<file path="src/rtl/nrisc_pkg.sv">
// Shared N-RISC definitions: fetch FSM states, default widths and reset PC.
package nrisc_pkg;

    localparam int               LARGURA_PC_PADRAO    = 8;
    localparam int               LARGURA_INSTR_PADRAO = 8;
    localparam int               LARGURA_BUSCAS       = 16;
    localparam int unsigned      PC_INICIAL_PADRAO    = 0;

    typedef enum logic [1:0] {
        OCIOSO  = 2'd0,
        BUSCA   = 2'd1,
        ENTREGA = 2'd2
    } estado_t;

endpackage

</file>
<file path="src/rtl/unidade_busca_registrador_pc.sv">
// Program-counter register: async active-low reset, load enable and a
// combinational +1 output that wraps modulo 2^LARGURA.
module registrador_pc #(
    parameter int                 LARGURA     = 8,
    parameter logic [LARGURA-1:0] VALOR_RESET = '0
) (
    input  logic               clock,
    input  logic               reset_n,
    input  logic               carrega,
    input  logic [LARGURA-1:0] d,
    output logic [LARGURA-1:0] q,
    output logic [LARGURA-1:0] q_mais_um
);

    always_ff @(posedge clock or negedge reset_n) begin
        if (!reset_n)
            q <= VALOR_RESET;
        else if (carrega)
            q <= d;
    end

    assign q_mais_um = q + LARGURA'(1);

endmodule

</file>
<file path="src/rtl/unidade_busca.sv">
// Instruction-fetch sequencer: req/ack memory read, valid/ready delivery to decode.
// Optional 16-bit saturating fetch counter on port buscas: UNIDADE_BUSCA_CONTADOR_BUSCAS_EN.
module unidade_busca
    import nrisc_pkg::*;
#(
    parameter int          LARGURA_PC    = LARGURA_PC_PADRAO,
    parameter int          LARGURA_INSTR = LARGURA_INSTR_PADRAO,
    parameter int unsigned PC_INICIAL    = PC_INICIAL_PADRAO
) (
    input  logic                     clock,
    input  logic                     reset_n,
    input  logic                     habilita,
    output logic                     mem_req,
    output logic [LARGURA_PC-1:0]    mem_endereco,
    input  logic                     mem_ack,
    input  logic [LARGURA_INSTR-1:0] mem_dado,
    output logic [LARGURA_INSTR-1:0] instrucao,
    output logic                     instr_valido,
    input  logic                     instr_pronto,
    output logic [LARGURA_PC-1:0]    pc,
    output logic [LARGURA_PC-1:0]    pc_incrementado,
    input  logic [LARGURA_PC-1:0]    proximo_pc
`ifdef UNIDADE_BUSCA_CONTADOR_BUSCAS_EN
    ,
    output logic [LARGURA_BUSCAS-1:0] buscas
`endif
);

    localparam logic [LARGURA_PC-1:0] PC_RESET = LARGURA_PC'(PC_INICIAL);

    estado_t estado, proximo_estado;
    logic    captura;
    logic    entrega;

    always_ff @(posedge clock or negedge reset_n) begin
        if (!reset_n)
            estado <= OCIOSO;
        else
            estado <= proximo_estado;
    end

    // habilita is only sampled at the two exits, so a fetch in flight
    // always completes its delivery before the unit parks.
    always_comb begin
        proximo_estado = estado;
        captura        = 1'b0;
        entrega        = 1'b0;
        case (estado)
            OCIOSO: begin
                if (habilita)
                    proximo_estado = BUSCA;
            end
            BUSCA: begin
                if (mem_ack) begin
                    captura        = 1'b1;
                    proximo_estado = ENTREGA;
                end
            end
            ENTREGA: begin
                if (instr_pronto) begin
                    entrega        = 1'b1;
                    proximo_estado = habilita ? BUSCA : OCIOSO;
                end
            end
            default: proximo_estado = OCIOSO;
        endcase
    end

    // Pure decodes of the state register: they follow reset asynchronously
    // and are mutually exclusive by construction.
    assign mem_req      = (estado == BUSCA);
    assign instr_valido = (estado == ENTREGA);

    always_ff @(posedge clock or negedge reset_n) begin
        if (!reset_n)
            instrucao <= '0;
        else if (captura)
            instrucao <= mem_dado;
    end

    registrador_pc #(
        .LARGURA     (LARGURA_PC),
        .VALOR_RESET (PC_RESET)
    ) u_registrador_pc (
        .clock     (clock),
        .reset_n   (reset_n),
        .carrega   (entrega),
        .d         (proximo_pc),
        .q         (pc),
        .q_mais_um (pc_incrementado)
    );

    assign mem_endereco = pc;

`ifdef UNIDADE_BUSCA_CONTADOR_BUSCAS_EN
    logic [LARGURA_BUSCAS-1:0] contador;

    always_ff @(posedge clock or negedge reset_n) begin
        if (!reset_n)
            contador <= '0;
        else if (entrega && (contador != {LARGURA_BUSCAS{1'b1}}))
            contador <= contador + LARGURA_BUSCAS'(1);
    end

    assign buscas = contador;
`endif

endmodule
</file>
<file path="config.mk">
export PLATFORM = ihp-sg13g2
export DESIGN_NAME = unidade_busca
export DESIGN_NICKNAME = d
export VERILOG_FILES = /design/src/rtl/nrisc_pkg.sv /design/src/rtl/unidade_busca_registrador_pc.sv /design/src/rtl/unidade_busca.sv
export SDC_FILE = /design/constraint.sdc
export NUM_CORES = 1
export LEC_CHECK = 0
export BUFFER_PORTS_ARGS = -buffer_cell sg13g2_buf_2
export CAP_MARGIN = 20
export CORE_AREA = 25 25 88 91
export CTS_CLUSTER_SIZE = 8
export DETAILED_ROUTE_END_ITERATION = 7
export DIE_AREA = 0 0 113 116
export HOLD_SLACK_MARGIN = 0.02
export PLACE_DENSITY = 0.82
export SETUP_SLACK_MARGIN = 0.05
export SYNTH_ARGS = -nofsm -noshare
export SYNTH_HDL_FRONTEND = slang
export SYNTH_SLANG_ARGS = --single-unit
export TNS_END_PERCENT = 50
</file>
<file path="constraint.sdc">
create_clock -name clock -period 2.9 [get_ports clock]
set_input_delay 0.87 -clock clock [delete_from_list [all_inputs] [get_ports clock]]
set_output_delay 0.87 -clock clock [all_outputs]
set_load 0.005 [all_outputs]
</file>
==> impl_metrics.ini, run 1 <==
[global_routing]
grt_start_max_net_pins = 9
grt_pass1_vias = 670
antenna_found_initial = 0
grt_usage_pct = 4.157
grt-ovfl-total = 0
grt_pass1_wl_mm = 5.472

[clock_network]
clockBufferDepth = 2
htree_num_levels = 2
cts_root_buf = buf_2
cts_resized = 0
worstSkewPairLatency_ns = 0.19
path_clk_slew_ns = 0.06
ctsHoldBuffers = 0
cts_tree = done
postCtsSetupBuffers = 0
cts.sink_count = 18
cts_buffers = 5

[hold_path]
min_path_type = reg2reg
worstHoldEndpoint = instrucao[5]
hold_path_depth = 1
worstHoldStart = instrucao[5]

[power_and_ir_drop]
power_leakage_nw = 134.2
ir_drop_v = 0.004580
p_per_area_nw_per_um2 = 525.6

[timing]
report.final.setup_viol = 0
clock_skew_ns = 0.003785
post-route-min-period_ns = 1.931
worstMarginPinSlew_ns = 0.2235
maxSlewHeadroom_pct = 91.09
rsz0062_at_grt = no
drv_fanout = 0
slew_viol_final = 0
whs_ns = 0.3205
clock.fmax_mhz = 517.8
finalCritPeriodShare_pct = 66.59
hold_violations = 0
finalSetupTns_ns = 0

[synthesis]
synth_cell_types = 15
ys_ff_latch = 18
synthFlopType = dfrbpq_1
syn_avg_cell_area_um2 = 22.68
synth_top_area_cell = dfrbpq_1
ys_warn_count = 1
yosys.area.top_type_share_pct = 58.91
netlist_area_um2 = 1497
yosys-top-cells-area = dfrbpq_1, mux2_1, xnor2_1, buf_1, nand2_1
ys_seq_area_share_pct = 58.91
synth_most_common_cell = dfrbpq_1
syn_nets = 87
netlist_instances = 66
yosys-top-cells-count = dfrbpq_1, mux2_1, buf_1

[placement]
io_buffers = 54
gp_congestion = 0.5115
dp_hpwl_mm = 3.219

[final_layout]
drive_gt1_share_pct = 51.64
num_antenna_cells = 0
fillers = 247
area_growth_pct = 34.06
nets = 143

[critical_path]
timing.rr.start = estado[0]
path_max_fanout = 8
path_class = reg2out
endpoint_kind = primary output
rrSetupSlack_ns = 1.99
cp_data_arrival_time_ns = 1.06
cp-start-kind = register
cp.required_ns = 2.03
r2r-end = instrucao[4]
startpoint = u_registrador_pc.q[0]
reg2reg_depth = 4

[routing]
vias = 634
ant_nets = 0
wirelength_mm = 3.783
drc_errors = 0
routedWlPerCell_um = 31.01
drt_pass1_iterations = 4
vias_per_cell = 5.197
detail_route.iter0.violations = 42

[die]
core_area_um2 = 4010
rows = 17
dieArea_um2 = 13110
start_util_pct = 37.33
design.portCount = 55
die_w_um = 113
die_h_um = 116
tap_cells = 0

[job]
max_cap_violations = 0

[run_status]
status = complete, no violations
[placed cells by master, fill, tap and decap left out]
master	count
o21ai_1	2
nand3_1	2
nand2_2	2
nand2b_1	1
buf_2	59
xnor2_1	5
inv_1	3
mux2_1	16
xor2_1	2
nand3b_1	1
nand4_1	1
and4_1	1
dfrbpq_1	18
nand2_1	4
buf_1	3
nor2b_2	2
[stage by stage]
step / util (%) / power (mW) / std cells / instance area (µm²) / setup slack [ns]
6_report: 50.05 / 1.055 / 122 / 2007 / 0.9688
5_1_grt: 50.05 / 1.122 / 122 / 2007 / 0.8640
4_1_cts: 50.05 / 1.075 / 122 / 2007 / 0.9537
3_5_place_dp: 48.64 / 0.9849 / 115 / 1950 / 1.170
3_3_place_gp: 48.64 / 0.9695 / 115 / 1950 / 1.205
2_1_floorplan: - / 0.7533 / 66 / 1497 / 1.323
[final cells by class]
cell class / instances / area [µm²] / area share [%]
Clock buffer: 5 / 45.36 / 2.260
Clock inverter: 2 / 10.89 / 0.5425
Inverter: 1 / 5.443 / 0.2712
Multi-Input combinational cell: 39 / 551.6 / 27.49
Sequential cell: 18 / 881.8 / 43.94
Timing Repair Buffer: 57 / 511.7 / 25.50
[layer usage]
layer	routed length (µm)	track usage, %	up-vias	share of wire, %
Metal1	-	-	342	-
Metal2	2521	12.59	284	67
Metal3	1246	4.843	6	33
Metal4	10	0	2	0.26
Metal5	5	0	-	0.13
[how the worst max path moves through the flow]
| stage | depth (start not counted) | slack [ns] | end |
|---|---|---|---|
| finish | 4 | 0.97 | pc_incrementado[7] |
| global route | 4 | 0.86 | pc_incrementado[7] |
| CTS | 4 | 0.95 | pc_incrementado[7] |
| detailed placement | 4 | 1.17 | pc_incrementado[7] |
| global placement | 4 | 1.20 | pc_incrementado[7] |
| floorplan | 3 | 1.32 | pc_incrementado[7] |
[registers in the layout (all words and copies together) (netlist names)]
| signal | count |
|---|---|
| u_registrador_pc.q | 8 |
| estado | 2 |
| instrucao | 8 |
[worst max-delay path, stage by stage, from the launching register on]
cell and delay, ns:
dfrbpq_1 0.27, and4_1 0.25, nand4_1 0.15, xnor2_1 0.12
buf_2 0.08
[logic make-up after synthesis]
logic type	after synthesis	share of synthesized area (%)
AND/OR/NAND/NOR	14	9.455
AO/OA/AOI/OAI	2	1.212
multiplexers	16	19.39
XOR/XNOR	7	6.788
buffers and inverters	9	4.242
flip-flops	18	58.91
[report_power, final]
group	internal (mW)	switching [mW]
Clock	0.0363	0.0548
Combinational	0.240	0.141
Sequential	0.504	0.0784
Note: power is estimated with default switching activity, not from simulation.
==> run 2: changes to the inputs <==
==> constraint.sdc (replaced) <==
create_clock -name clock -period 1.8 [get_ports clock]
set_input_delay 0.54 -clock clock [delete_from_list [all_inputs] [get_ports clock]]
set_output_delay 0.54 -clock clock [all_outputs]
set_load 0.005 [all_outputs]
==> impl_metrics.ini, run 2 (synthesized netlist as in run 1, its figures left out) <==
[timing]
worstMarginPinSlew_ns = 0.2234
finalSetupTns_ns = 0
post-route-min-period_ns = 1.611
whs_ns = 0.3200
clock_skew_ns = 0.003963
drv_fanout = 0
clock.fmax_mhz = 620.8
finalCritPeriodShare_pct = 89.49
slew_viol_final = 0
rsz0062_at_grt = no
maxSlewHeadroom_pct = 91.09
report.final.setup_viol = 0
hold_violations = 0

[routing]
routedWlPerCell_um = 31.10
metal3WireLength_mm = 1.249
wirelength_mm = 3.794
wl_metal4_um = 9
drt_pass1_iterations = 4
ant_nets = 0
drt-metal2-wl_mm = 2.535
drc_errors = 0
vias_per_cell = 5.033
vias = 614
detail_route.iter0.violations = 53

[final_layout]
area_growth_pct = 34.06
fillers = 236
final_cell_mix = buf_2, dfrbpq_1, mux2_1
layout_commonest_cell = buf_2
reg.largest.list = instrucao (8), u_registrador_pc.q (8), estado (2)
ff_latch_area_um2 = 881.8
num_antenna_cells = 0
drive_gt1_share_pct = 51.64
multiInputGateArea_um2 = 551.6
nets = 143

[die]
dieArea_um2 = 13110
tap_cells = 0
die_h_um = 116
core_area_um2 = 4010
rows = 17
design.portCount = 55
start_util_pct = 37.33
die_w_um = 113

[critical_path]
path_class = reg2out
path_max_fanout = 8
r2r-end = instrucao[4]
cp_data_arrival_time_ns = 1.07
reg2reg_depth = 4
endpoint_kind = primary output
cp.required_ns = 1.26
rrSetupSlack_ns = 0.89
timing.rr.start = estado[0]
cp-start-kind = register

[power_and_ir_drop]
ir_drop_v = 0.004107
p_per_area_nw_per_um2 = 846.2
fin_total_pwr_mw = 1.698
power_leakage_nw = 138.2

[clock_network]
cts_buffers = 5
cts_root_buf = buf_2
worstSkewPairLatency_ns = 0.19
postCtsSetupBuffers = 0
cts_resized = 0
path_clk_slew_ns = 0.05
cts_tree = done
htree_num_levels = 2
cts.sink_count = 18
ctsHoldBuffers = 0
clockBufferDepth = 2

[global_routing]
grt_usage_pct = 4.094
grt-ovfl-total = 0
antenna_found_initial = 0
grt_pass1_wl_mm = 5.392
grt_pass1_vias = 687
grt_start_max_net_pins = 9

[job]
max_cap_violations = 0

[hold_path]
worstHoldEndpoint = instrucao[6]
worstHoldStart = instrucao[6]
hold_path_depth = 1
min_path_type = reg2reg

[placement]
dp_hpwl_mm = 3.206
gp_congestion = 0.5115
io_buffers = 54

[run_status]
status = complete, no violations
run 2: cell counts in the layout (fill, tap and decap cells not counted):
No cell type changed its count.
run 2: how the worst max path moves through the flow:
stage	from	endpoint
2_1_floorplan	u_registrador_pc.q[0]	pc_incrementado[7]
3_5_place_dp	u_registrador_pc.q[0]	pc_incrementado[7]
5_1_grt	u_registrador_pc.q[0]	pc_incrementado[7]
6_report	u_registrador_pc.q[0]	pc_incrementado[7]
3_3_place_gp	u_registrador_pc.q[0]	pc_incrementado[7]
4_1_cts	u_registrador_pc.q[0]	pc_incrementado[7]
run 2: cell type report:
cell class	count	share of cell area, %
Clock buffer	5	2.260
Clock inverter	2	0.5425
Inverter	1	0.2712
Multi-Input combinational cell	39	27.49
Sequential cell	18	43.94
Timing Repair Buffer	57	25.50
run 2: critical path, cell delays in order (launching register included):
cell	delay, ns
dfrbpq_1	0.27
and4_1	0.25
nand4_1	0.15
xnor2_1	0.12
buf_2	0.08
run 2: metal layers:
| layer | vias to the layer above | GRT usage, % | share of wire, % |
|---|---|---|---|
| Metal5 | - | 0 | 0 |
| Metal4 | 0 | 0 | 0.24 |
| Metal3 | 2 | 4.787 | 33 |
| Metal2 | 270 | 12.38 | 67 |
| Metal1 | 342 | - | - |
run 2: power breakdown:
part	internal (mW)	total, mW	switching [mW]
registers	0.812	0.938	0.126
clock network	0.0584	0.144	0.0859
logic	0.387	0.615	0.229
total	1.26	1.70	0.440
run 2: through the flow:
step                instances  utilization, %  cell area (µm²)  setup WS [ns]
global placement          115           48.64             1950         0.4349
CTS                       122           50.05             2007         0.1727
detailed placement        115           48.64             1950         0.4013
floorplan                  66               -             1497         0.5534
global route              122           50.05             2007        0.07611
finish                    122           50.05             2007         0.1891
==> run 3: changes to the inputs <==
--- a/config.mk
+++ b/config.mk
@@ -12,8 +12,9 @@
 export DETAILED_ROUTE_END_ITERATION = 7
 export DIE_AREA = 0 0 113 116
 export HOLD_SLACK_MARGIN = 0.02
-export PLACE_DENSITY = 0.82
-export SETUP_SLACK_MARGIN = 0.05
+export PLACE_DENSITY = 0.78
+export SETUP_SLACK_MARGIN = 0.5
+export SKIP_CTS_REPAIR_TIMING = 1
 export SYNTH_ARGS = -nofsm -noshare
 export SYNTH_HDL_FRONTEND = slang
 export SYNTH_SLANG_ARGS = --single-unit
==> impl_metrics.ini, run 3 (synthesized netlist as in run 1, its figures left out) <==
[routing]
drt_pass1_iterations = 4
routedWlPerCell_um = 28.76
drc_errors = 0
detail_route.iter0.violations = 31
wirelength_mm = 3.768
ant_nets = 0
vias = 659
vias_per_cell = 5.031

[power_and_ir_drop]
combPwrFrac_pct = 39.1
ir_drop_v = 0.005235
seqPwrFrac_pct = 52.7
swShare_pct = 25.77
switching_power_mw = 0.4505
p_int_mw = 1.298
power_leakage_nw = 128.1
p_per_area_nw_per_um2 = 831.3
p_clk_share_pct = 8.2

[timing]
worstMarginPinSlew_ns = 0.2168
report.final.setup_viol = 0
post-route-min-period_ns = 1.502
finalSetupTns_ns = 0
clock_skew_ns = 0.002764
maxSlewHeadroom_pct = 91.36
slew_viol_final = 0
drv_fanout = 0
clock.fmax_mhz = 665.6
rsz0062_at_grt = yes
hold_violations = 0
finalCritPeriodShare_pct = 83.46

[global_routing]
grt_usage_pct = 3.930
grt_pass1_vias = 747
grt_pass1_wl_mm = 5.328
antenna_found_initial = 0
grt_start_max_net_pins = 9
grt-ovfl-total = 0

[clock_network]
htree_num_levels = 2
cts_buffers = 5
path_clk_slew_ns = 0.05
cts.sink_count = 18
cts_tree = done
clockBufferDepth = 2
worstSkewPairLatency_ns = 0.19
cts_root_buf = buf_2

[final_layout]
drive_gt1_share_pct = 54.20
area_growth_pct = 40.48
layoutNonFillerInstCount = 131
layout_commonest_cell = buf_2
reg.largest.list = instrucao (8), u_registrador_pc.q (8), estado (2)
final_cell_mix = buf_2, mux2_1, dfrbpq_1
nets = 152
num_antenna_cells = 0

[critical_path]
cp_data_arrival_time_ns = 0.96
timing.rr.start = estado[0]
cp.required_ns = 1.26
path_max_fanout = 4
endpoint_kind = primary output
path_class = reg2out
startpoint = u_registrador_pc.q[2]
cp-start-kind = register
rrSetupSlack_ns = 0.87

[die]
core_area_um2 = 4010
tap_cells = 0
rows = 17
design.portCount = 55
start_util_pct = 37.33
die_w_um = 113
dieArea_um2 = 13110
die_h_um = 116

[job]
max_cap_violations = 0

[hold_path]
worstHoldStart = estado[1]
min_path_type = reg2reg

[run_status]
status = complete, no violations

[placement]
dp_cells = 115
gp_congestion = 0.5407
dp_hpwl_mm = 3.160
io_buffers = 54
run 3: power by group through the flow:
| stage | combinational [mW] | clock (mW) | sequential (mW) |
|---|---|---|---|
| after floorplan | 0.288 | 0 | 0.926 |
| after global placement | 0.631 | 0 | 0.936 |
| after detailed placement | 0.634 | 0 | 0.950 |
| after CTS | 0.637 | 0.147 | 0.943 |
| after global routing | 0.755 | 0.166 | 0.941 |
| final | 0.683 | 0.143 | 0.922 |
run 3: metrics by stage:
step / cell area (µm²) / hold WS (ns) / util (%) / power (mW) / setup slack (ns)
floorplan: 1497 / 0.2811 / - / 1.214 / 0.5534
global placement: 1950 / 0.2958 / 48.64 / 1.568 / 0.4404
detailed placement: 1950 / 0.3100 / 48.64 / 1.584 / 0.3732
CTS: 2007 / 0.3186 / 50.05 / 1.727 / 0.1531
global route: 2103 / 0.3332 / 52.44 / 1.862 / 0.2059
finish: 2103 / 0.3156 / 52.44 / 1.748 / 0.2977
run 3: worst max-delay path: stages, from the launching register on:
cell and delay [ns]:
dfrbpq_2 0.20, and4_2 0.18, buf_2 0.09, buf_8 0.07
nand2_2 0.05, xnor2_1 0.09, buf_2 0.09
run 3: worst paths after layout:
| check | cells past startpoint | endpoint |
|---|---|---|
| max in group asynchronous | 2 | u_registrador_pc.q[0] |
| worst max-delay path | 6 | pc_incrementado[5] |
| worst min register to register | 1 | estado[0] |
| min in group asynchronous | 1 | instrucao[5] |
| worst min-delay path | 1 | estado[0] |
| worst max register to register | 4 | instrucao[0] |
run 3: final cells by class:
cell class,instances,area [µm²]
multi-input combinational,39,557.0
sequential,18,889.1
fill,258,1907
clock inverter,2,10.89
timing repair buffer,66,595.1
inverter,1,5.443
clock buffer,5,45.36
run 3: layer usage:
| layer | up-vias | global-route usage, % | routed length, µm |
|---|---|---|---|
| Metal5 | - | 0 | 0 |
| Metal4 | 0 | 0 | 49 |
| Metal3 | 12 | 5.655 | 1475 |
| Metal2 | 284 | 10.55 | 2242 |
| Metal1 | 363 | - | - |
